This run uses the ASAP7 PDK with modified .lib files. The gates' delay, capacitance and power values were changed, so the results differ from those of the original ASAP7. The other PDK files (.lef, .gds, wire RC) are unchanged.

## config.mk

```make
export PLATFORM = asap7
export DESIGN_NAME = dispense_controller
export DESIGN_NICKNAME = d
export VERILOG_FILES = /design/src/rtl/dispense_controller.sv
export SDC_FILE = /design/constraint.sdc
export NUM_CORES = 1
export LEC_CHECK = 0
export CORE_UTILIZATION = 63
export CORNER = TC
export DETAILED_ROUTE_END_ITERATION = 8
export DONT_BUFFER_PORTS = 1
export GPL_TIMING_DRIVEN = 0
export PLACE_DENSITY = 0.79
export SKIP_LAST_GASP = 1
export SLEW_MARGIN = 5
export SYNTH_ARGS = -nofsm -noshare
export SYNTH_HDL_FRONTEND = slang
export SYNTH_SLANG_ARGS = --single-unit
export TC_NLDM_LIB_FILES = /design/modified/asap7sc7p5t_AO_RVT_TT_nldm_211120.lib /design/modified/asap7sc7p5t_INVBUF_RVT_TT_nldm_220122.lib /design/modified/asap7sc7p5t_OA_RVT_TT_nldm_211120.lib /design/modified/asap7sc7p5t_SIMPLE_RVT_TT_nldm_211120.lib /design/modified/asap7sc7p5t_SEQ_RVT_TT_nldm_220123.lib
```

## constraint.sdc

```tcl
# times in ps, capacitances in fF
create_clock -name clock -period 905 [get_ports clock]
set_clock_uncertainty 15 [all_clocks]
set_input_delay 90.5 -clock clock [delete_from_list [all_inputs] [get_ports clock]]
set_output_delay 90.5 -clock clock [all_outputs]
set_load 10 [all_outputs]
```

## src/rtl/dispense_controller.sv

```systemverilog
// Dispense sequencer: latches the requested volume on OK, drives the valve and counts flow pulses to the target.
// Latency: 1 clock from a sampled input edge to the registered output change; clear_entry is a 1-cycle pulse per exit.
// Backpressure: none; the optional no-flow timeout / FAULT path is compiled in when DISPENSE_TIMEOUT_EN is defined.
module dispense_controller #(
    parameter int AMOUNT_WIDTH     = 14,
    parameter int MAXIMUM_AMOUNT   = 9999,
    parameter int PULSE_ML         = 5,
    parameter int TIMEOUT_CYCLES   = 50_000_000,
    parameter int DONE_HOLD_CYCLES = 100_000_000
) (
    input  logic                    clock,
    input  logic                    reset,
    input  logic [AMOUNT_WIDTH-1:0] requested_amount,
    input  logic                    button_ok,
    input  logic                    button_cancel,
    input  logic                    flow_pulse,
    output logic                    valve_open,
    output logic [AMOUNT_WIDTH-1:0] dispensed_amount,
    output logic                    busy,
    output logic                    done,
    output logic                    fault,
    output logic                    clear_entry
);

    localparam int TIMER_MAX = (TIMEOUT_CYCLES > DONE_HOLD_CYCLES) ? TIMEOUT_CYCLES : DONE_HOLD_CYCLES;
    localparam int TIMER_W   = $clog2(TIMER_MAX + 1);
    localparam int SUM_W     = AMOUNT_WIDTH + 1;
    localparam logic [SUM_W-1:0]        SAT_MAX   = {1'b0, {AMOUNT_WIDTH{1'b1}}};
    localparam logic [AMOUNT_WIDTH-1:0] AMT_MAX   = AMOUNT_WIDTH'(MAXIMUM_AMOUNT);
    localparam logic [TIMER_W-1:0]      HOLD_LAST = TIMER_W'(DONE_HOLD_CYCLES - 1);
`ifdef DISPENSE_TIMEOUT_EN
    localparam logic [TIMER_W-1:0]      TIMEOUT_LAST = TIMER_W'(TIMEOUT_CYCLES - 1);
`endif

    typedef enum logic [1:0] {
        ST_IDLE,
        ST_DISPENSING,
        ST_DONE,
        ST_FAULT
    } state_t;

    state_t                  state_q, state_d;
    logic [AMOUNT_WIDTH-1:0] target_q, target_d;
    logic [AMOUNT_WIDTH-1:0] disp_q, disp_d;
    logic [TIMER_W-1:0]      timer_q, timer_d;
    logic                    ok_prev_q, cancel_prev_q, flow_prev_q;
    logic                    valve_open_q, valve_open_d;
    logic                    busy_q, busy_d;
    logic                    done_q, done_d;
    logic                    fault_q, fault_d;
    logic                    clear_entry_q, clear_entry_d;

    logic                    ok_edge, cancel_edge, flow_edge, amount_ok;
    logic [SUM_W-1:0]        sum;
    logic [AMOUNT_WIDTH-1:0] disp_inc;

    always_comb begin
        ok_edge     = button_ok & ~ok_prev_q;
        cancel_edge = button_cancel & ~cancel_prev_q;
        flow_edge   = flow_pulse & ~flow_prev_q;
        amount_ok   = (requested_amount != '0) && (requested_amount <= AMT_MAX);
        sum         = {1'b0, disp_q} + SUM_W'(PULSE_ML);
        disp_inc    = (sum > SAT_MAX) ? {AMOUNT_WIDTH{1'b1}} : sum[AMOUNT_WIDTH-1:0];
    end

    always_comb begin
        state_d       = state_q;
        target_d      = target_q;
        disp_d        = disp_q;
        timer_d       = timer_q;
        clear_entry_d = 1'b0;
        case (state_q)
            ST_IDLE: begin
                if (cancel_edge) begin
                    clear_entry_d = 1'b1;
                end else if (ok_edge && amount_ok) begin
                    target_d = requested_amount;
                    disp_d   = '0;
                    timer_d  = '0;
                    state_d  = ST_DISPENSING;
                end
            end
            ST_DISPENSING: begin
                // A flow edge is counted even when cancel wins the same cycle.
                if (flow_edge) begin
                    disp_d  = disp_inc;
                    timer_d = '0;
                end
`ifdef DISPENSE_TIMEOUT_EN
                else begin
                    timer_d = timer_q + TIMER_W'(1);
                end
`endif
                if (cancel_edge) begin
                    state_d       = ST_IDLE;
                    clear_entry_d = 1'b1;
                end else if (flow_edge && (disp_inc >= target_q)) begin
                    state_d = ST_DONE;
                    timer_d = '0;
                end
`ifdef DISPENSE_TIMEOUT_EN
                else if (!flow_edge && (timer_q == TIMEOUT_LAST)) begin
                    state_d = ST_FAULT;
                end
`endif
            end
            ST_DONE: begin
                timer_d = timer_q + TIMER_W'(1);
                if (cancel_edge || ok_edge || (timer_q == HOLD_LAST)) begin
                    state_d       = ST_IDLE;
                    clear_entry_d = 1'b1;
                    timer_d       = '0;
                end
            end
            ST_FAULT: begin
                if (cancel_edge) begin
                    state_d       = ST_IDLE;
                    clear_entry_d = 1'b1;
                end
            end
            default: state_d = ST_IDLE;
        endcase

        valve_open_d = (state_d == ST_DISPENSING);
        busy_d       = (state_d == ST_DISPENSING);
        done_d       = (state_d == ST_DONE);
        fault_d      = (state_d == ST_FAULT);
    end

    always_ff @(posedge clock) begin
        if (reset) begin
            state_q       <= ST_IDLE;
            target_q      <= '0;
            disp_q        <= '0;
            timer_q       <= '0;
            ok_prev_q     <= 1'b1;
            cancel_prev_q <= 1'b1;
            flow_prev_q   <= 1'b1;
            valve_open_q  <= 1'b0;
            busy_q        <= 1'b0;
            done_q        <= 1'b0;
            fault_q       <= 1'b0;
            clear_entry_q <= 1'b0;
        end else begin
            state_q       <= state_d;
            target_q      <= target_d;
            disp_q        <= disp_d;
            timer_q       <= timer_d;
            ok_prev_q     <= button_ok;
            cancel_prev_q <= button_cancel;
            flow_prev_q   <= flow_pulse;
            valve_open_q  <= valve_open_d;
            busy_q        <= busy_d;
            done_q        <= done_d;
            fault_q       <= fault_d;
            clear_entry_q <= clear_entry_d;
        end
    end

    assign valve_open       = valve_open_q;
    assign dispensed_amount = disp_q;
    assign busy             = busy_q;
    assign done             = done_q;
    assign clear_entry      = clear_entry_q;
`ifdef DISPENSE_TIMEOUT_EN
    assign fault            = fault_q;
`else
    assign fault            = 1'b0;
`endif

endmodule

```

## asap7_excerpts/config.mk

```make
# Excerpt of asap7/config.mk
# The design's config.mk overrides what is set with ?=.
export DONT_USE_CELLS          = *x1p*_ASAP7* *xp*_ASAP7*
export DONT_USE_CELLS          += SDF* ICG*
export IO_PLACER_H             ?= M4
export IO_PLACER_V             ?= M5
export MIN_ROUTING_LAYER       ?= M2
export MIN_CLK_ROUTING_LAYER   ?= M4
export MAX_ROUTING_LAYER       ?= M7
```

## asap7_excerpts/tech.lef

```lef
# Excerpt of asap7/lef/asap7_tech_1x_201209.lef
LAYER M2
  TYPE ROUTING ;
  DIRECTION HORIZONTAL ;
  WIDTH 0.018 ;
  PITCH 0.045 0.036 ;
END M2
LAYER M3
  TYPE ROUTING ;
  DIRECTION VERTICAL ;
  PITCH 0.036 ;
  WIDTH 0.018 ;
END M3
LAYER M4
  TYPE ROUTING ;
  DIRECTION HORIZONTAL ;
  PITCH 0.048 ;
  WIDTH 0.024 ;
END M4
LAYER M5
  TYPE ROUTING ;
  DIRECTION VERTICAL ;
  PITCH 0.048 ;
  WIDTH 0.024 ;
END M5
LAYER M6
  TYPE ROUTING ;
  DIRECTION HORIZONTAL ;
  PITCH 0.064 ;
  WIDTH 0.032 ;
END M6
LAYER M7
  TYPE ROUTING ;
  DIRECTION VERTICAL ;
  PITCH 0.064 ;
  WIDTH 0.032 ;
  TYPE ROUTING ;
  DIRECTION VERTICAL ;
END M7
# Excerpt of asap7/lef/asap7sc7p5t_28_R_1x_220121a.lef
SITE asap7sc7p5t
  CLASS CORE ;
  SIZE 0.054 BY 0.270 ;
END asap7sc7p5t
```

## asap7_excerpts/setRC.tcl

```tcl
# Excerpt of asap7/setRC.tcl
# Resistance in kohm and capacitance in fF, per um of wire. Final timing uses extracted values instead.
set_layer_rc -layer M2 -resistance 4.62311E-02 -capacitance 1.84542E-01
set_layer_rc -layer M3 -resistance 3.63251E-02 -capacitance 1.53955E-01
set_layer_rc -layer M4 -resistance 2.03083E-02 -capacitance 1.89434E-01
set_layer_rc -layer M5 -resistance 1.93005E-02 -capacitance 1.71593E-01
set_layer_rc -layer M6 -resistance 1.18619E-02 -capacitance 1.76146E-01
set_layer_rc -layer M7 -resistance 1.25311E-02 -capacitance 1.47030E-01
set_wire_rc -signal -resistance 3.23151E-02 -capacitance 1.73323E-01
set_wire_rc -clock -resistance 5.13971E-02 -capacitance 1.44549E-01
```

## asap7_excerpts/modified/cells.lib

```liberty
/* modified .lib: these are not the original PDK's values */
/* An excerpt, not the whole library; the values are the modified ones that the flow read. It holds,
   for a selection of cell families, the type with the most instances after synthesis of the first
   run. Some cells of the worst setup path after synthesis of the first run are included. Delay
   tables are given for some arcs of that path, cut to the rows and columns near its slews and
   loads. Of an arc's conditions, only those that set its delay on the path are kept. Further tables
   are examples, with their first few index points only. All files have the units and conditions of
   the first. Other cells, attributes and tables are omitted. */
/* /design/modified/asap7sc7p5t_AO_RVT_TT_nldm_211120.lib (modified) */
library (asap7sc7p5t_AO_RVT_TT_nldm_211120) {
  delay_model : table_lookup;
  capacitive_load_unit (1,ff);
  leakage_power_unit : "1pW";
  time_unit : "1ps";
  voltage_unit : "1V";
  input_threshold_pct_fall : 50;
  input_threshold_pct_rise : 50;
  nom_voltage : 0.7;
  output_threshold_pct_fall : 50;
  output_threshold_pct_rise : 50;
  slew_lower_threshold_pct_fall : 10;
  slew_lower_threshold_pct_rise : 10;
  slew_upper_threshold_pct_fall : 90;
  slew_upper_threshold_pct_rise : 90;
  lu_table_template (delay_template_7x7_x1) {
    variable_1 : input_net_transition;
    variable_2 : total_output_net_capacitance;
  }
  power_lut_template (power_template_7x7_x1) {
    variable_1 : input_transition_time;
    variable_2 : total_output_net_capacitance;
  }
  cell (AO21x1_ASAP7_75t_R) {
    area : 0.08748;
    leakage_power () {
      value : 53.3865;
    }
    pin (Y) {
      direction : output;
      function : "(A1 * A2) + (B)";
      internal_power () {
        related_pin : "B";
        when : "(!A1 * !A2)";
        rise_power (power_template_7x7_x1) {
          index_1 ("5, 10, 20");
          index_2 ("0.72, 1.44");
          values ( \
            "0.0879326, 0.0914596", \
            "0.0843134, 0.0876412", \
            "0.0807673, 0.0835719" \
          );
        }
      }
    }
    pin (A1) {
      direction : input;
      capacitance : 0.745074;
      rise_capacitance : 0.745074;
      fall_capacitance : 0.733622;
    }
    pin (A2) {
      direction : input;
      capacitance : 0.763827;
      rise_capacitance : 0.763827;
      fall_capacitance : 0.763277;
    }
    pin (B) {
      direction : input;
      capacitance : 0.764788;
      rise_capacitance : 0.756443;
      fall_capacitance : 0.764788;
    }
  }
  cell (AO221x1_ASAP7_75t_R) {
    area : 0.1458;
    pin (Y) {
      direction : output;
      function : "(A1 * A2) + (B1 * B2) + (C)";
      timing () {
        related_pin : "A1";
        timing_sense : positive_unate;
        timing_type : combinational;
        when : "(A2 * !B1 * !B2 * !C)";
        cell_rise (delay_template_7x7_x1) {
          index_1 ("40, 80");
          index_2 ("0.72, 1.44, 2.88");
          values ( \
            "51.2888, 56.3988, 65.2694", \
            "64.4141, 69.7669, 78.6672" \
          );
        }
      }
    }
    pin (A1) {
      direction : input;
      capacitance : 0.632359;
      rise_capacitance : 0.622994;
      fall_capacitance : 0.632359;
    }
    pin (A2) {
      direction : input;
      capacitance : 0.586392;
      rise_capacitance : 0.583425;
      fall_capacitance : 0.586392;
    }
    pin (B1) {
      direction : input;
      capacitance : 0.6939;
      rise_capacitance : 0.693644;
      fall_capacitance : 0.6939;
    }
    pin (B2) {
      direction : input;
      capacitance : 0.649838;
      rise_capacitance : 0.649838;
      fall_capacitance : 0.642403;
    }
    pin (C) {
      direction : input;
      capacitance : 0.645422;
      rise_capacitance : 0.636838;
      fall_capacitance : 0.645422;
    }
  }
}
/* /design/modified/asap7sc7p5t_INVBUF_RVT_TT_nldm_220122.lib (modified) */
library (asap7sc7p5t_INVBUF_RVT_TT_nldm_211120) {
  lu_table_template (delay_template_7x7_x1) {
    variable_1 : input_net_transition;
    variable_2 : total_output_net_capacitance;
  }
  cell (BUFx2_ASAP7_75t_R) {
    area : 0.0729;
    leakage_power () {
      value : 84.5841;
    }
    pin (Y) {
      direction : output;
      function : "A";
      timing () {
        related_pin : "A";
        timing_sense : positive_unate;
        timing_type : combinational;
        cell_rise (delay_template_7x7_x1) {
          index_1 ("5, 10, 20");
          index_2 ("1.44, 2.88");
          values ( \
            "26.9084, 32.1767", \
            "29.733, 34.8906", \
            "34.8661, 40.0586" \
          );
        }
      }
    }
    pin (A) {
      direction : input;
      capacitance : 0.635792;
      rise_capacitance : 0.635792;
      fall_capacitance : 0.635734;
    }
  }
  cell (INVx1_ASAP7_75t_R) {
    area : 0.04374;
    leakage_power () {
      value : 27.6258;
    }
    pin (Y) {
      direction : output;
      function : "!A";
      timing () {
        related_pin : "A";
        timing_sense : negative_unate;
        timing_type : combinational;
        cell_rise (delay_template_7x7_x1) {
          index_1 ("10, 20, 40");
          index_2 ("5.76, 11.52, 23.04");
          values ( \
            "50.0041, 89.5082, 168.387", \
            "56.4761, 95.7727, 174.88", \
            "69.5337, 108.773, 187.569" \
          );
        }
      }
    }
    pin (A) {
      direction : input;
      capacitance : 0.836903;
      rise_capacitance : 0.836903;
      fall_capacitance : 0.836523;
    }
  }
}
/* /design/modified/asap7sc7p5t_OA_RVT_TT_nldm_211120.lib (modified) */
library (asap7sc7p5t_OA_RVT_TT_nldm_211120) {
  lu_table_template (delay_template_7x7_x1) {
    variable_1 : input_net_transition;
    variable_2 : total_output_net_capacitance;
  }
  cell (OA211x2_ASAP7_75t_R) {
    area : 0.11664;
    leakage_power () {
      value : 68.1318;
    }
    pin (Y) {
      direction : output;
      function : "(A1 * B * C) + (A2 * B * C)";
      timing () {
        related_pin : "B";
        timing_sense : positive_unate;
        timing_type : combinational;
        when : "(A1 * !A2 * C)";
        cell_rise (delay_template_7x7_x1) {
          index_1 ("20, 40");
          index_2 ("1.44, 2.88");
          values ( \
            "40.9389, 46.4865", \
            "47.2688, 52.7141" \
          );
        }
      }
    }
    pin (A1) {
      direction : input;
      capacitance : 0.512497;
      rise_capacitance : 0.507279;
      fall_capacitance : 0.512497;
    }
    pin (A2) {
      direction : input;
      capacitance : 0.542753;
      rise_capacitance : 0.542484;
      fall_capacitance : 0.542753;
    }
    pin (B) {
      direction : input;
      capacitance : 0.413503;
      rise_capacitance : 0.413503;
      fall_capacitance : 0.406926;
    }
    pin (C) {
      direction : input;
      capacitance : 0.424677;
      rise_capacitance : 0.424677;
      fall_capacitance : 0.415649;
    }
  }
}
/* /design/modified/asap7sc7p5t_SIMPLE_RVT_TT_nldm_211120.lib (modified) */
library (asap7sc7p5t_SIMPLE_RVT_TT_nldm_211120) {
  lu_table_template (delay_template_7x7_x1) {
    variable_1 : input_net_transition;
    variable_2 : total_output_net_capacitance;
  }
  power_lut_template (power_template_7x7_x1) {
    variable_1 : input_transition_time;
    variable_2 : total_output_net_capacitance;
  }
  cell (AND3x1_ASAP7_75t_R) {
    area : 0.08748;
    leakage_power () {
      value : 50.38;
    }
    pin (Y) {
      direction : output;
      function : "(A * B * C)";
    }
    pin (A) {
      direction : input;
      capacitance : 0.84335;
      rise_capacitance : 0.842416;
      fall_capacitance : 0.84335;
    }
    pin (B) {
      direction : input;
      capacitance : 0.790811;
      rise_capacitance : 0.790811;
      fall_capacitance : 0.773774;
    }
    pin (C) {
      direction : input;
      capacitance : 0.789775;
      rise_capacitance : 0.789775;
      fall_capacitance : 0.771166;
    }
  }
  cell (AND5x1_ASAP7_75t_R) {
    area : 0.11664;
    pin (Y) {
      direction : output;
      function : "(A * B * C * D * E)";
      timing () {
        related_pin : "C";
        timing_sense : positive_unate;
        timing_type : combinational;
        cell_rise (delay_template_7x7_x1) {
          index_1 ("10, 20");
          index_2 ("5.76, 11.52");
          values ( \
            "120.901, 168.217", \
            "124.803, 172.11" \
          );
        }
      }
    }
    pin (A) {
      direction : input;
      capacitance : 0.737099;
      rise_capacitance : 0.734366;
      fall_capacitance : 0.737099;
    }
    pin (B) {
      direction : input;
      capacitance : 0.668757;
      rise_capacitance : 0.668757;
      fall_capacitance : 0.653481;
    }
    pin (C) {
      direction : input;
      capacitance : 0.66743;
      rise_capacitance : 0.66743;
      fall_capacitance : 0.650487;
    }
    pin (D) {
      direction : input;
      capacitance : 0.669487;
      rise_capacitance : 0.669487;
      fall_capacitance : 0.651032;
    }
    pin (E) {
      direction : input;
      capacitance : 0.722184;
      rise_capacitance : 0.722184;
      fall_capacitance : 0.702294;
    }
  }
  cell (MAJx2_ASAP7_75t_R) {
    area : 0.13122;
    leakage_power () {
      value : 123.884;
    }
    pin (Y) {
      direction : output;
      function : "(A * B) + (A * C) + (B * C)";
      timing () {
        related_pin : "A";
        timing_sense : positive_unate;
        timing_type : combinational;
        cell_rise (delay_template_7x7_x1) {
          index_1 ("5, 10, 20");
          index_2 ("1.44, 2.88, 5.76");
          values ( \
            "30.093, 35.4329, 44.4996", \
            "32.1414, 37.4707, 46.537", \
            "36.6333, 41.9418, 51.007" \
          );
        }
      }
    }
    pin (A) {
      direction : input;
      capacitance : 0.645427;
      rise_capacitance : 0.645034;
      fall_capacitance : 0.645427;
    }
    pin (B) {
      direction : input;
      capacitance : 1.21793;
      rise_capacitance : 1.20827;
      fall_capacitance : 1.21793;
    }
    pin (C) {
      direction : input;
      capacitance : 1.03573;
      rise_capacitance : 1.03573;
      fall_capacitance : 1.03483;
    }
  }
  cell (NAND2x1_ASAP7_75t_R) {
    area : 0.08748;
    leakage_power () {
      value : 52.9166;
    }
    pin (Y) {
      direction : output;
      function : "(!A) + (!B)";
      timing () {
        related_pin : "A";
        timing_sense : negative_unate;
        timing_type : combinational;
        cell_rise (delay_template_7x7_x1) {
          index_1 ("5, 10, 20");
          index_2 ("0.72, 1.44, 2.88");
          values ( \
            "15.3581, 19.7451, 28.3017", \
            "17.8969, 22.4279, 30.956", \
            "23.311, 27.7567, 36.3904" \
          );
        }
      }
      internal_power () {
        related_pin : "B";
        rise_power (power_template_7x7_x1) {
          index_1 ("5, 10");
          index_2 ("0.72, 1.44, 2.88");
          values ( \
            "0.207468, 0.215721, 0.222405", \
            "0.199306, 0.205772, 0.213251" \
          );
        }
      }
    }
    pin (A) {
      direction : input;
      capacitance : 0.970379;
      rise_capacitance : 0.970379;
      fall_capacitance : 0.934892;
    }
    pin (B) {
      direction : input;
      capacitance : 0.970524;
      rise_capacitance : 0.969066;
      fall_capacitance : 0.970524;
    }
  }
  cell (NOR2x1_ASAP7_75t_R) {
    area : 0.08748;
    leakage_power () {
      value : 54.9821;
    }
    pin (Y) {
      direction : output;
      function : "(!A * !B)";
      timing () {
        related_pin : "B";
        timing_sense : negative_unate;
        timing_type : combinational;
        cell_rise (delay_template_7x7_x1) {
          index_1 ("10, 20, 40");
          index_2 ("2.88, 5.76");
          values ( \
            "19.8422, 31.9764", \
            "23.3528, 35.5284", \
            "30.0894, 42.6031" \
          );
        }
      }
    }
    pin (A) {
      direction : input;
      capacitance : 0.971319;
      rise_capacitance : 0.934831;
      fall_capacitance : 0.971319;
    }
    pin (B) {
      direction : input;
      capacitance : 0.986665;
      rise_capacitance : 0.986665;
      fall_capacitance : 0.984269;
    }
  }
  cell (OR3x1_ASAP7_75t_R) {
    area : 0.08748;
    leakage_power () {
      value : 68.1627;
    }
    pin (Y) {
      direction : output;
      function : "(A) + (B) + (C)";
      timing () {
        related_pin : "A";
        timing_sense : positive_unate;
        timing_type : combinational;
        cell_rise (delay_template_7x7_x1) {
          index_1 ("5, 10");
          index_2 ("0.72, 1.44");
          values ( \
            "20.6223, 25.3657", \
            "23.2196, 27.9541" \
          );
        }
      }
    }
    pin (A) {
      direction : input;
      capacitance : 0.680235;
      rise_capacitance : 0.680235;
      fall_capacitance : 0.677824;
    }
    pin (B) {
      direction : input;
      capacitance : 0.636021;
      rise_capacitance : 0.623004;
      fall_capacitance : 0.636021;
    }
    pin (C) {
      direction : input;
      capacitance : 0.63635;
      rise_capacitance : 0.622119;
      fall_capacitance : 0.63635;
    }
  }
  cell (TIELOx1_ASAP7_75t_R) {
    area : 0.04374;
    leakage_power () {
      value : 0.877463;
    }
    pin (L) {
      direction : output;
      function : "0";
    }
  }
  cell (XNOR2x2_ASAP7_75t_R) {
    area : 0.16038;
    leakage_power () {
      value : 104.076;
    }
    pin (Y) {
      direction : output;
      function : "(A * B) + (!A * !B)";
      timing () {
        related_pin : "B";
        timing_sense : negative_unate;
        timing_type : combinational;
        when : "!A";
        cell_fall (delay_template_7x7_x1) {
          index_1 ("80, 160");
          index_2 ("1.44, 2.88, 5.76");
          values ( \
            "88.4135, 95.0989, 106.043", \
            "103.047, 109.757, 120.739" \
          );
        }
      }
    }
    pin (A) {
      direction : input;
      capacitance : 1.36172;
      rise_capacitance : 1.35575;
      fall_capacitance : 1.36172;
    }
    pin (B) {
      direction : input;
      capacitance : 1.31649;
      rise_capacitance : 1.31649;
      fall_capacitance : 1.17008;
    }
  }
}
/* /design/modified/asap7sc7p5t_SEQ_RVT_TT_nldm_220123.lib (modified) */
library (asap7sc7p5t_SEQ_RVT_TT_nldm_220123) {
  lu_table_template (delay_template_7x7) {
    variable_1 : input_net_transition;
    variable_2 : total_output_net_capacitance;
  }
  power_lut_template (passive_power_template_7x1) {
    variable_1 : input_transition_time;
  }
  cell (DFFHQNx1_ASAP7_75t_R) {
    area : 0.2916;
    leakage_power () {
      value : 156.221;
    }
    pin (QN) {
      direction : output;
      function : "IQN";
      timing () {
        related_pin : "CLK";
        timing_sense : non_unate;
        timing_type : rising_edge;
        cell_fall (delay_template_7x7) {
          index_1 ("5, 10, 20");
          index_2 ("1.44, 2.88");
          values ( \
            "58.7298, 68.3761", \
            "60.7451, 70.3924", \
            "64.5417, 74.187" \
          );
        }
      }
    }
    pin (CLK) {
      direction : input;
      capacitance : 0.484231;
      rise_capacitance : 0.483956;
      fall_capacitance : 0.484231;
      internal_power () {
        when : "(!D * !QN)";
        fall_power (passive_power_template_7x1) {
          index_1 ("5, 10, 20");
          values ( \
            "0.602529, 0.598925, 0.592731" \
          );
        }
      }
    }
    pin (D) {
      direction : input;
      capacitance : 0.569998;
      rise_capacitance : 0.569998;
      fall_capacitance : 0.56682;
    }
    ff (IQN,IQNN) {
      clocked_on : "CLK";
      next_state : "!D";
    }
  }
}
```

(results with the modified .lib)
* Word-level counts from Yosys, hierarchy flattened *
Cells that the tools add are included.
W data, S select, Z words.

operators by class
  add/subtract/negate cells = 2
  magnitude comparators = 3
  eq/ne operators = 9
  multiplexer cells = 22
  bitwise logic cells = 7
  reduce and logical (&&, ||, !) cells = 13

operators with widths
  kind                     number
  $mux W27                 6
  $pmux W27 S3             1
  $mux W14                 4
  $pmux W14 S2             1
  $add A27 B1 Y27 const B  1
  $eq A27 B27 Y1 const B   1
  $add A14 B3 Y15 const B  1
  $gt A15 B14 Y1 const B   1
  $ge A14 B14 Y1           1
  $le A14 B14 Y1 const B   1
  $reduce_bool A14 Y1      1
  $mux W2                  6
  $pmux W2 S4              1
  $eq A2 B2 Y1 const B     3
  $ne A2 B2 Y1 const B     3
  $reduce_and A3 Y1        2
  $eq A2 B1 Y1 const B     2
  $not A1 Y1               4
  $reduce_and A4 Y1        1
  $and A1 B1 Y1            3
  $logic_and A1 B1 Y1      3
  $reduce_bool A3 Y1       1
  $reduce_or A3 Y1         1
  $logic_not A2 Y1         1
  4 further kinds          6

word-level totals
  register bits = 63
  bits of input ports = 19
  output and inout port bits = 19
  word-level logic and storage cells = 66

* Depth between registers and ports, before layout *
Gate-level depths: netlist of the first run.

  depth in word-level cells = 9
  mapped depth = 9
  gate-level depth less buffers = 8

* Least setup slack after synthesis of the first run *
Ideal clock, no wire load.

  kind = register to register
  from = register disp_q[6], in the netlist dispensed_amount[6]
  to = register done_q, in the netlist done
  library setup time = 24.4 ps
  data arrival time = 704.5 ps
  path slack = 161.1 ps
  stages on the path, launching flop included = 9
  path buffers = 0
  period minus slack after synthesis = 743.9 ps
  path through = DFFHQNx1 -> INVx1 -> AND5x1 -> XNOR2x2 -> NOR2x1 -> XNOR2x2 -> AND5x1 -> AO221x1 -> OA211x2

on the way
  longest elaborated chain between the ends = 9

RTL lines
  item                    line  source
  from (decl)             44    logic [AMOUNT_WIDTH-1:0] disp_q, disp_d;
  from (signal assigned)  147   disp_q <= disp_d;
  $add A14 B3 Y15 *       62    sum = {1'b0, disp_q} + SUM_W'(PULSE_ML);
  $gt A15 B14 Y1          63    disp_inc = (sum > SAT_MAX) ? {AMOUNT_WIDTH{1'b1}} : sum[AMOUNT_WIDTH-1:0];
  $mux W14 *              63
  $ge A14 B14 Y1 *        97    end else if (flow_edge && (disp_inc >= target_q)) begin
  $logic_and A1 B1 Y1 *   97
  $mux W2 *               97
  $mux W2 *               94    if (cancel_edge) begin
  $pmux W2 S4 *           72    case (state_q)
  $eq A2 B2 Y1 *          126   done_d = (state_d == ST_DONE);
  to (signal assigned)    154   done_q <= done_d;
  to (decl)               49    logic done_q, done_d;

Every way passes the cells marked *; elsewhere a longest branch is shown, timed or not.
A chain may end at the register's enable or synchronous reset.

* Worst setup path in the final report of the first run *
Ends and elaborated chain as after synthesis.

* The excerpt's cells in the synthesized netlist of the first run *
cells by type
  cell type                      number  total area (um^2)
  DFFHQNx1                       63      18.371
  INVx1                          52      2.274
  AO21x1                         47      4.112
  NAND2x1                        39      3.412
  OR3x1                          30      2.624
  OA211x2                        23      2.683
  BUFx2                          22      1.604
  NOR2x1                         18      1.575
  AND3x1                         16      1.400
  AO221x1                        5       0.729
  XNOR2x2                        4       0.642
  AND5x1                         3       0.350
  MAJx2                          1       0.131
  TIELOx1                        1       0.044
  types not in the excerpt (25)  139     15.892
  total                          463     55.841

* Cell delays on the worst setup path before layout of the first run *
Ideal clock, no wire load.

launch
  kind = register to register
  clock arrival at the launching flip-flop = 0.0 ps

arc by arc
  cell type  arc        edge in and out  slew at the input (ps)  fanout  output load (fF)  cell delay (ps)
  DFFHQNx1   CLK -> QN  rise -> fall     0.0                     4       2.66              64.9
  INVx1      A -> Y     fall -> rise     38.8                    4       13.10             118.8
  AND5x1     A -> Y     rise -> rise     203.9                   3       3.26              153.0
  XNOR2x2    B -> Y     rise -> fall     81.8                    1       0.98              86.6
  NOR2x1     B -> Y     fall -> rise     20.7                    3       3.21              25.0
  XNOR2x2    B -> Y     rise -> rise     39.8                    1       0.67              57.2
  AND5x1     C -> Y     rise -> rise     18.4                    2       2.06              93.8
  AO221x1    A1 -> Y    rise -> rise     57.9                    2       1.70              64.0
  OA211x2    B -> Y     rise -> rise     31.0                    1       0.57              41.1

end of the path
  data arrival time = 704.5 ps
  data required time = 865.6 ps
  path slack = 161.1 ps

(results with the modified .lib)
==> impl_metrics.toml, run 1 <==
[sta]
finalCriticalPeriod_ps = 814
report.final.hold_viol_count = 0
rsz0062_at_grt = "false"
slew_viol_final = 0
slew_headroom_pct = 27.2
worstMarginPinSlew_ps = 233
fin_ws_ps = 90.8
fmax_mhz = 1230
setup_viol = 0
period_share_pct = 90.0
tns_ps = 0

[floorplan]
die_h_um = 11.4
design.die.area_um2 = 130
initial_core_util_pct = 65.1
io_pins = 38
core-area_um2 = 85.8
chipWidth_um = 11.4
core.rowCount = 34

[drt]
firstDrtPassIters = 4
antenna_left = 0
drt-total-wl_um = 1190
vias = 4578
routed_via_density = 7.84
wire_per_inst_um = 2.03
route.detailed.drc = 0
drtIter0Drc = 142

[clock_tree]
clock_latency_ps = 114
cts_buffers = 9
clockRootBuffer = "BUFx2"
clock-sinks = 63
cts_setup_buffers = 0
cts-htree-levels = 3
cts_tree = "built"
cts_buffer_depth = 2
cts.clk_slew.worst_paths_ps = 54

[synth]
synthCells = 463
synth_area_um2 = 55.8
ys_seq_area_share_pct = 32.9
yosys_warnings = 1
synth_fp_nets = 482
avgSynthCellArea_um2 = 0.121
synth-seq-cells = 63
synth_cell_types = 39

[worst_setup_path]
critPathKind = "register to register"
path_buf_inv = 1
path_delay_family = "simple AND/OR/NAND/NOR gates"
arrival_ps = 892
cp-start-kind = "register"
slowest_stage = "AND4x2"
endpoint_kind = "register"
timing.rr.end = "done$_SDFF_PP0_"
path_max_fanout = 7
reg2reg_depth = 8
worstReg2RegStart = "dispensed_amount[6]$_SDFFE_PP0P_"
crit_chain = "INVx1 > AND4x2 > NAND2x1 > AOI21x1 > OR2x2 > AND5x1 > AO221x1 > OA211x2"
rrSetupSlack_ps = 91
crit_required_ps = 983
critPathMaxStageDelay_ps = 177

[placement]
gp_congestion = 0.597
place_area_um2 = 57.8
place_ws_ps = 107
dp_hpwl_um = 855
portBuffers = 0

[layout]
fin_area_um2 = 61.7
utilization_pct = 72.0
syn_to_final_growth_pct = 10.6
antennaDiodeCount = 0
nNetsFinal = 530
drive_gt1_share_pct = 31.6

[worst_hold_path]
min_path_cells = 2
hp-class = "primary input to register"
hold_start = "button_cancel"
hold-path-endpoint = "clear_entry$_SDFF_PP0_"

[global_route]
grt_pass1_vias = 3935
grt_max_degree = 12
grtUsageTotal_pct = 10.7
overflow = 0
grt_pass1_wl_um = 1840

[pwr]
p_leak_nw = 32.6
power_density_nw_per_um2 = 2680
irDropWorstVdd_mv = 1.15
power.total_w = 0.000166

[job]
cap_violations = 0

[run_status]
status = "finished clean"
metrics by stage:
stage	cells	hold WS, ps
final	584	18.3
after global routing	584	12.2
after CTS	569	0.326
after detailed placement	531	76.3
after global placement	531	73.3
after floorplan	463	69.9
cells in the final DEF, fill, tap and decap left out, types with 5 or more instances in the layout:
master,Yosys,final
AND2x2,13,13
OR5x1,7,7
OA211x2,23,23
INVx1,52,52
AO32x1,9,9
AND3x1,16,16
OR4x1,13,13
OR2x2,14,14
AOI21x1,19,19
NOR2x1,18,18
OAI21x1,16,16
DFFHQNx1,63,63
NAND2x1,39,39
OR3x1,30,30
BUFx2,22,69
AO21x1,47,47
AO221x1,5,5
OA21x2,21,21
routing by layer:
layer  routed length (um)  up-vias  global-route usage (%)
M1                      -     1751                       -
M2                    465     2487                    26.5
M3                    550      302                    19.6
M4                    142       38                    3.79
M5                     28        0                    2.27
M6                      0        0                       0
M7                      0        -                       0
final cells by class:
class / count / area [um^2]
tie: 1 / 0.0437
inverter: 53 / 2.33
fill: 471 / 24.0
multi-input combinational: 323 / 33.4
sequential: 63 / 18.4
buffer: 23 / 1.69
tap: 68 / 1.98
timing repair buffer: 37 / 2.70
clock inverter: 5 / 0.321
clock buffer: 11 / 0.904
cells by family after synthesis:
logic type	share of synthesized area, %
AOI/OAI and AO/OA	31.7
xor gates and xnor gates	1.72
adders and majority gates	0.235
buffers and inverters	7.21
DFF	32.9
other	0.0783
and+or+nand+nor	26.2
flip-flops by register name (all words and copies together), names as in the netlist:
| signal | count |
|---|---|
| busy | 1 |
| cancel_prev_q | 1 |
| clear_entry | 1 |
| dispensed_amount | 14 |
| done | 1 |
| flow_prev_q | 1 |
| ok_prev_q | 1 |
| state_q | 2 |
| target_q | 14 |
| timer_q | 27 |
report_power, final:
group / switching (W) / total (W) / internal, W / leakage [nW]
combinational: 0.00000959 / 0.0000189 / 0.00000927 / 22.4
clock: 0.0000329 / 0.0000580 / 0.0000251 / 0.737
sequential: 0.00000139 / 0.0000887 / 0.0000873 / 9.41
worst max path at each step:
stage	startpoint	endpoint	slack, ps	depth (start not counted)
after global routing	dispensed_amount[6]$_SDFFE_PP0P_	done$_SDFF_PP0_	77	8
after global placement	dispensed_amount[6]$_SDFFE_PP0P_	done$_SDFF_PP0_	111	8
after detailed placement	dispensed_amount[6]$_SDFFE_PP0P_	done$_SDFF_PP0_	107	8
after floorplan	dispensed_amount[6]$_SDFFE_PP0P_	done$_SDFF_PP0_	161	8
final	dispensed_amount[6]$_SDFFE_PP0P_	done$_SDFF_PP0_	91	8
after CTS	dispensed_amount[6]$_SDFFE_PP0P_	done$_SDFF_PP0_	97	8
worst register-to-register path: cells and delay by family, from the launching register on:
kind | cells | stage delay [ps]
buf+inv | 1 | 130
flops | 1 | 89
compound gates | 3 | 168
simple gates | 4 | 393
repair_timing:
item	CTS	global route
hold endpoints to repair	19	15
gates resized for setup	0	0
hold buffers	22	15
cells in the mapped netlist:
cell,number,area share (%)
OR4x1,13,2.4
XOR2x2,2,0.57
XNOR2x2,4,1.1
DFFHQNx1,63,33
AND2x2,13,2.0
AND4x1,1,0.18
AO221x1,5,1.3
BUFx2,22,2.9
OA31x2,2,0.78
OA21x2,21,3.8
AND5x1,3,0.63
AO21x1,47,7.4
OR4x2,1,0.21
MAJx2,1,0.23
OR2x2,14,2.2
AOI21x1,19,4.0
OR3x2,1,0.18
AO22x1,2,0.47
BUFx3,1,0.16
AOI221x1,1,0.37
INVx1,52,4.1
OAI22x1,3,0.78
OAI21x1,16,3.3
OR5x1,7,1.5
AOI22x1,4,1.0
NOR2x1,18,2.8
AO32x1,9,1.9
NAND2x1,39,6.1
TIELOx1,1,0.078
OA221x2,1,0.42
OA33x2,1,0.26
OR3x1,30,4.7
AND3x1,16,2.5
AOI211x1,2,0.63
OA211x2,23,4.8
INVx2,1,0.10
AND4x2,1,0.21
NOR3x1,2,0.57
AO211x2,1,0.42
No activity file was read; power rests on OpenSTA's default activity.
==> inputs of run 2 (changes only) <==
--- a/config.mk
+++ b/config.mk
@@ -5,12 +5,13 @@
 export SDC_FILE = /design/constraint.sdc
 export NUM_CORES = 1
 export LEC_CHECK = 0
-export CORE_UTILIZATION = 63
+export CAP_MARGIN = 15
+export CORE_UTILIZATION = 68
 export CORNER = TC
 export DETAILED_ROUTE_END_ITERATION = 8
 export DONT_BUFFER_PORTS = 1
 export GPL_TIMING_DRIVEN = 0
-export PLACE_DENSITY = 0.79
+export PLACE_DENSITY = 0.85
 export SKIP_LAST_GASP = 1
 export SLEW_MARGIN = 5
 export SYNTH_ARGS = -nofsm -noshare
==> constraint.sdc (replaced) <==
# times in ps, capacitances in fF
create_clock -name clock -period 1020 [get_ports clock]
set_clock_uncertainty 15 [all_clocks]
set_input_delay 102 -clock clock [delete_from_list [all_inputs] [get_ports clock]]
set_output_delay 102 -clock clock [all_outputs]
set_load 10 [all_outputs]
(results with the modified .lib)
==> run 2 against run 1 <==
Combinational power is 20% lower. Final area shrank 1.9%. Global-route usage up 0.91 points. First-iteration DRC count down 27%. Utilization is 3.4 points higher. Sequential share of layout area grew 0.57 points. Register-to-register slack gained 120 ps. Maximum frequency about the same. Critical path depth is the same. Wire length is 3.0% lower. Die area decreased by 6.1%. Via count decreased by 3.5%. Critical path type unchanged.
==> impl_metrics.toml, run 2 (synthesis results as in run 1) <==
[layout]
antennaDiodeCount = 0
drive_gt1_share_pct = 28.8
largest_reg_flops = 27
finalNonFillerCells = 562
syn_to_final_growth_pct = 8.49
fin_area_um2 = 60.6
nNetsFinal = 511
regMostFlops = "timer_q"
final_common_cell = "DFFHQNx1"
layout_common_cells = "DFFHQNx1, INVx1, BUFx2"
fillers = 434
multiInputGateArea_um2 = 33.4
register_area_um2 = 18.4

[sta]
slew_headroom_pct = 27.5
tns_ps = 0
slew_viol_final = 0
fmax_mhz = 1230
period_share_pct = 79.8
rsz0062_at_grt = "false"
report.final.hold_viol_count = 0
worstMarginPinSlew_ps = 232
setup_viol = 0
finalCriticalPeriod_ps = 814

[drt]
vias = 4419
drtIter0Drc = 104
route.detailed.drc = 0
wire_per_inst_um = 2.05
routed_via_density = 7.86
drt-total-wl_um = 1150
firstDrtPassIters = 4
antenna_left = 0

[clock_tree]
clock_latency_ps = 110
cts_setup_buffers = 0
clockRootBuffer = "BUFx2"
cts_buffers = 9
cts_buffer_depth = 2
cts-htree-levels = 3
cts.clk_slew.worst_paths_ps = 52
cts_tree = "built"
clock-sinks = 63

[worst_setup_path]
setup.worst_path.start = "dispensed_amount[6]$_SDFFE_PP0P_"
path_max_fanout = 7
crit_chain = "INVx1 > AND4x2 > NAND2x1 > AOI21x1 > OR2x2 > AND5x1 > AO221x1 > OA211x2"
path_buf_inv = 1
slowest_stage = "AND4x2"
crit_required_ps = 1095
critPathMaxStageDelay_ps = 177
critPathKind = "register to register"
worstReg2RegStart = "dispensed_amount[6]$_SDFFE_PP0P_"
endpoint_kind = "register"
path_delay_family = "simple AND/OR/NAND/NOR gates"
cp-start-kind = "register"
arrival_ps = 889

[global_route]
grt_max_degree = 11
m4_usage_pct = 3.15
grtUsageTotal_pct = 11.6
grt_pass1_vias = 3947
overflow = 0
use_m2_pct = 28.8
grt_pass1_wl_um = 1850
gr-max-usage-layer = "M2"
grtUsagem3_pct = 21.9

[floorplan]
initial_core_util_pct = 69.5
chipWidth_um = 11.1
core-area_um2 = 80.4
die_h_um = 11.1
core.rowCount = 33
design.die.area_um2 = 122
io_pins = 38

[placement]
place_inst = 529
dp_hpwl_um = 852
gp_congestion = 0.598
portBuffers = 0
place_area_um2 = 57.8

[run_status]
status = "finished clean"

[pwr]
p_leak_nw = 32.0
irDropWorstVdd_mv = 0.929
power.total_w = 0.000157
power_density_nw_per_um2 = 2590

[worst_hold_path]
hold_start = "button_ok"
hp-class = "primary input to register"

[job]
cap_violations = 0
run 2: layout make-up:
cell class,instances,share of cell area (%)
plain buffers,23,2.79
clock buffers,13,2.29
clock inverters,2,0.193
inverters,53,3.85
multi-input cells,323,55.1
flip-flops and latches,63,30.3
well taps,66,3.18
tie cells,1,0.0722
repair buffers,18,2.17
run 2: final timing paths:
check / end / slack [ps] / cells after the start
worst max-delay path: done$_SDFF_PP0_ / 206 / 8
worst min-delay path: ok_prev_q$_SDFF_PP1_ / 13 / 2
worst max register to register: done$_SDFF_PP0_ / 206 / 8
worst min register to register: timer_q[18]$_SDFFE_PP0P_ / 74 / 2
run 2: power by group:
part           switching (W)  total [W]  internal [W]
Clock              0.0000270  0.0000630     0.0000359
Sequential        0.00000122  0.0000786     0.0000774
Combinational     0.00000819  0.0000151    0.00000689
Total              0.0000364   0.000157      0.000120
run 2: stage by stage:
step | hold WS (ps) | utilization (%) | worst slack, ps
floorplan | 69.9 | - | 276
CTS | 11.5 | 75.4 | 213
detailed placement | 73.1 | 71.9 | 229
global route | 6.59 | 75.4 | 192
global placement | 73.1 | 71.9 | 231
finish | 12.6 | 75.4 | 206
run 2: layer usage:
| metal | routed length, um | share of wire (%) | vias up |
|---|---|---|---|
| M7 | 0 | 0 | - |
| M6 | 0 | 0 | 0 |
| M5 | 26 | 2.3 | 0 |
| M4 | 146 | 13 | 33 |
| M3 | 523 | 45 | 321 |
| M2 | 455 | 40 | 2353 |
| M1 | - | - | 1712 |
run 2: timing repair:
item,4_1_cts,5_1_grt
resized for setup,0,0
endpoints found under the hold margin,18,0
hold buffers,18,0
setup endpoints to repair,0,0
==> inputs of run 3 (changes only) <==
--- a/config.mk
+++ b/config.mk
@@ -6,12 +6,12 @@
 export NUM_CORES = 1
 export LEC_CHECK = 0
 export CAP_MARGIN = 15
-export CORE_UTILIZATION = 68
+export CORE_UTILIZATION = 63
 export CORNER = TC
 export DETAILED_ROUTE_END_ITERATION = 8
 export DONT_BUFFER_PORTS = 1
 export GPL_TIMING_DRIVEN = 0
-export PLACE_DENSITY = 0.85
+export PLACE_DENSITY = 0.79
 export SKIP_LAST_GASP = 1
 export SLEW_MARGIN = 5
 export SYNTH_ARGS = -nofsm -noshare
==> constraint.sdc (replaced) <==
# times in ps, capacitances in fF
create_clock -name clock -period 850 [get_ports clock]
set_clock_uncertainty 15 [all_clocks]
set_input_delay 85 -clock clock [delete_from_list [all_inputs] [get_ports clock]]
set_output_delay 85 -clock clock [all_outputs]
set_load 10 [all_outputs]
(results with the modified .lib)
==> run 3 against run 2 <==
Register-to-register slack got worse by 170 ps. Sequential power rose by 20%. Clock-buffer cell count fell by 2. Non-clock buffer count rose by 18. Maximum frequency rose by 0.29%. Total power rose by 12%. Global-route usage fell by 0.76 points. Combinational power rose by 31%. Worst setup slack got worse by 170 ps. Critical path type unchanged. Critical endpoint unchanged. Largest cell class unchanged. Highest routed layer unchanged.
==> impl_metrics.toml, run 3 (synthesis results as in run 1) <==
[pwr]
intPower_w = 0.000129
p_leak_nw = 32.9
power.total_w = 0.000176
clockPowerShare_pct = 35.0
power_density_nw_per_um2 = 2850
switchingPower_w = 0.0000465
seqPwrFrac_pct = 53.7
irDropWorstVdd_mv = 1.19
comb_power_share_pct = 11.2
p_sw_share_pct = 26.4

[sta]
fin_ws_ps = 38.6
fmax_mhz = 1230
slew_viol_final = 0
finalCriticalPeriod_ps = 811
worstMarginPinSlew_ps = 231
period_share_pct = 95.5
rsz0062_at_grt = "false"
setup_viol = 0
tns_ps = 0
slew_headroom_pct = 27.7
report.final.hold_viol_count = 0

[layout]
multiInputGateArea_um2 = 33.4
drive_gt1_share_pct = 31.5
antennaDiodeCount = 0
register_area_um2 = 18.4
layout_common_cells = "BUFx2, DFFHQNx1, INVx1"
final_common_cell = "BUFx2"
fillers = 474
largest_reg_flops = 27
regMostFlops = "timer_q"
syn_to_final_growth_pct = 10.4
nNetsFinal = 529
fin_area_um2 = 61.7

[worst_setup_path]
reg2reg_depth = 8
critPathMaxStageDelay_ps = 177
arrival_ps = 889
endpoint_kind = "register"
endpoint = "done$_SDFF_PP0_"
setup.worst_path.start = "dispensed_amount[6]$_SDFFE_PP0P_"
rrSetupSlack_ps = 39
critPathKind = "register to register"
slowest_stage = "AND4x2"
path_max_fanout = 7
crit_required_ps = 928
worstReg2RegStart = "dispensed_amount[6]$_SDFFE_PP0P_"
crit_chain = "INVx1 > AND4x2 > NAND2x1 > AOI21x1 > OR2x2 > AND5x1 > AO221x1 > OA211x2"
timing.rr.end = "done$_SDFF_PP0_"
cp-start-kind = "register"

[placement]
portBuffers = 0
gp_congestion = 0.597
dp_hpwl_um = 855
place_area_um2 = 57.8
place_ws_ps = 52.4

[clock_tree]
cts_resized = 0
cts_hold_buf = 35
clockRootBuffer = "BUFx2"
cts-htree-levels = 3
cts_buffers = 9
cts.clk_slew.worst_paths_ps = 54
cts_tree = "built"
clock-sinks = 63
cts_setup_buffers = 0
clock_latency_ps = 114
cts_buffer_depth = 2

[worst_hold_path]
hold_start = "button_cancel"
hp-class = "primary input to register"

[floorplan]
core.rowCount = 34
core-area_um2 = 85.8
initial_core_util_pct = 65.1
die_h_um = 11.4
io_pins = 38
chipWidth_um = 11.4
design.die.area_um2 = 130

[global_route]
grt_pass1_wl_um = 1860
grt_max_degree = 12
grt_pass1_vias = 3992
overflow = 0
grtUsageTotal_pct = 10.8

[drt]
drt-total-wl_um = 1180
routed_via_density = 7.78
antenna_left = 0
vias = 4538
firstDrtPassIters = 4
drtIter0Drc = 152
route.detailed.drc = 0
wire_per_inst_um = 2.02

[run_status]
status = "finished clean"

[job]
cap_violations = 0
## run 3: cell count changes in the layout (fill, tap and decap cells not counted), sizes merged
cell | before | now
BUF | 54 | 70
INV | 55 | 58
## run 3: power groups by stage
stage	Sequential [W]	Clock [W]	Combinational (W)
final	0.0000944	0.0000616	0.0000198
after global routing	0.0000946	0.0000641	0.0000204
after CTS	0.0000944	0.0000616	0.0000195
after detailed placement	0.0000986	0	0.0000159
after global placement	0.0000986	0	0.0000158
after floorplan	0.0000984	0	0.0000143
## run 3: stage by stage
step                hold slack [ps]  instances  util, %
global placement               73.3        531     67.4
global route                   6.69        583     71.9
detailed placement             76.3        531     67.4
floorplan                      69.9        463        -
finish                         14.1        583     71.9
CTS                           0.942        582     71.8
## run 3: area by class of cell
| cell class | count | area share (%) |
|---|---|---|
| clock inverter | 5 | 0.520 |
| buffer | 23 | 2.74 |
| tie | 1 | 0.0709 |
| clock buffer | 11 | 1.47 |
| tap | 68 | 3.22 |
| multi-input combinational | 323 | 54.2 |
| sequential | 63 | 29.8 |
| timing repair buffer | 36 | 4.26 |
| inverter | 53 | 3.78 |
## run 3: how the worst min path moves through the flow
stage                                  endpoint  slack [ps]  cells after the start
2_1_floorplan          timer_q[18]$_SDFFE_PP0P_          70                      2
3_3_place_gp           timer_q[18]$_SDFFE_PP0P_          73                      2
3_5_place_dp           timer_q[18]$_SDFFE_PP0P_          76                      2
4_1_cts        dispensed_amount[1]$_SDFFE_PP0P_         0.9                      3
5_1_grt                  clear_entry$_SDFF_PP0_           7                      2
6_report                 clear_entry$_SDFF_PP0_          14                      2
## run 3: worst max-delay path: cells and delay by family (launching register included)
kind,cells,cell delay (ps)
simple gates,4,390
compound gates,3,166
buf+inv,1,130
flops,1,88
## run 3: routing by layer
metal	up-vias	GRT usage (%)	part of all wire (%)	wire [um]
M1	1749	-	-	-
M2	2448	26.6	39	459
M3	306	20.0	46	545
M4	35	3.97	12	147
M5	0	2.39	2.3	27
M6	0	0	0	0
M7	-	0	0	0
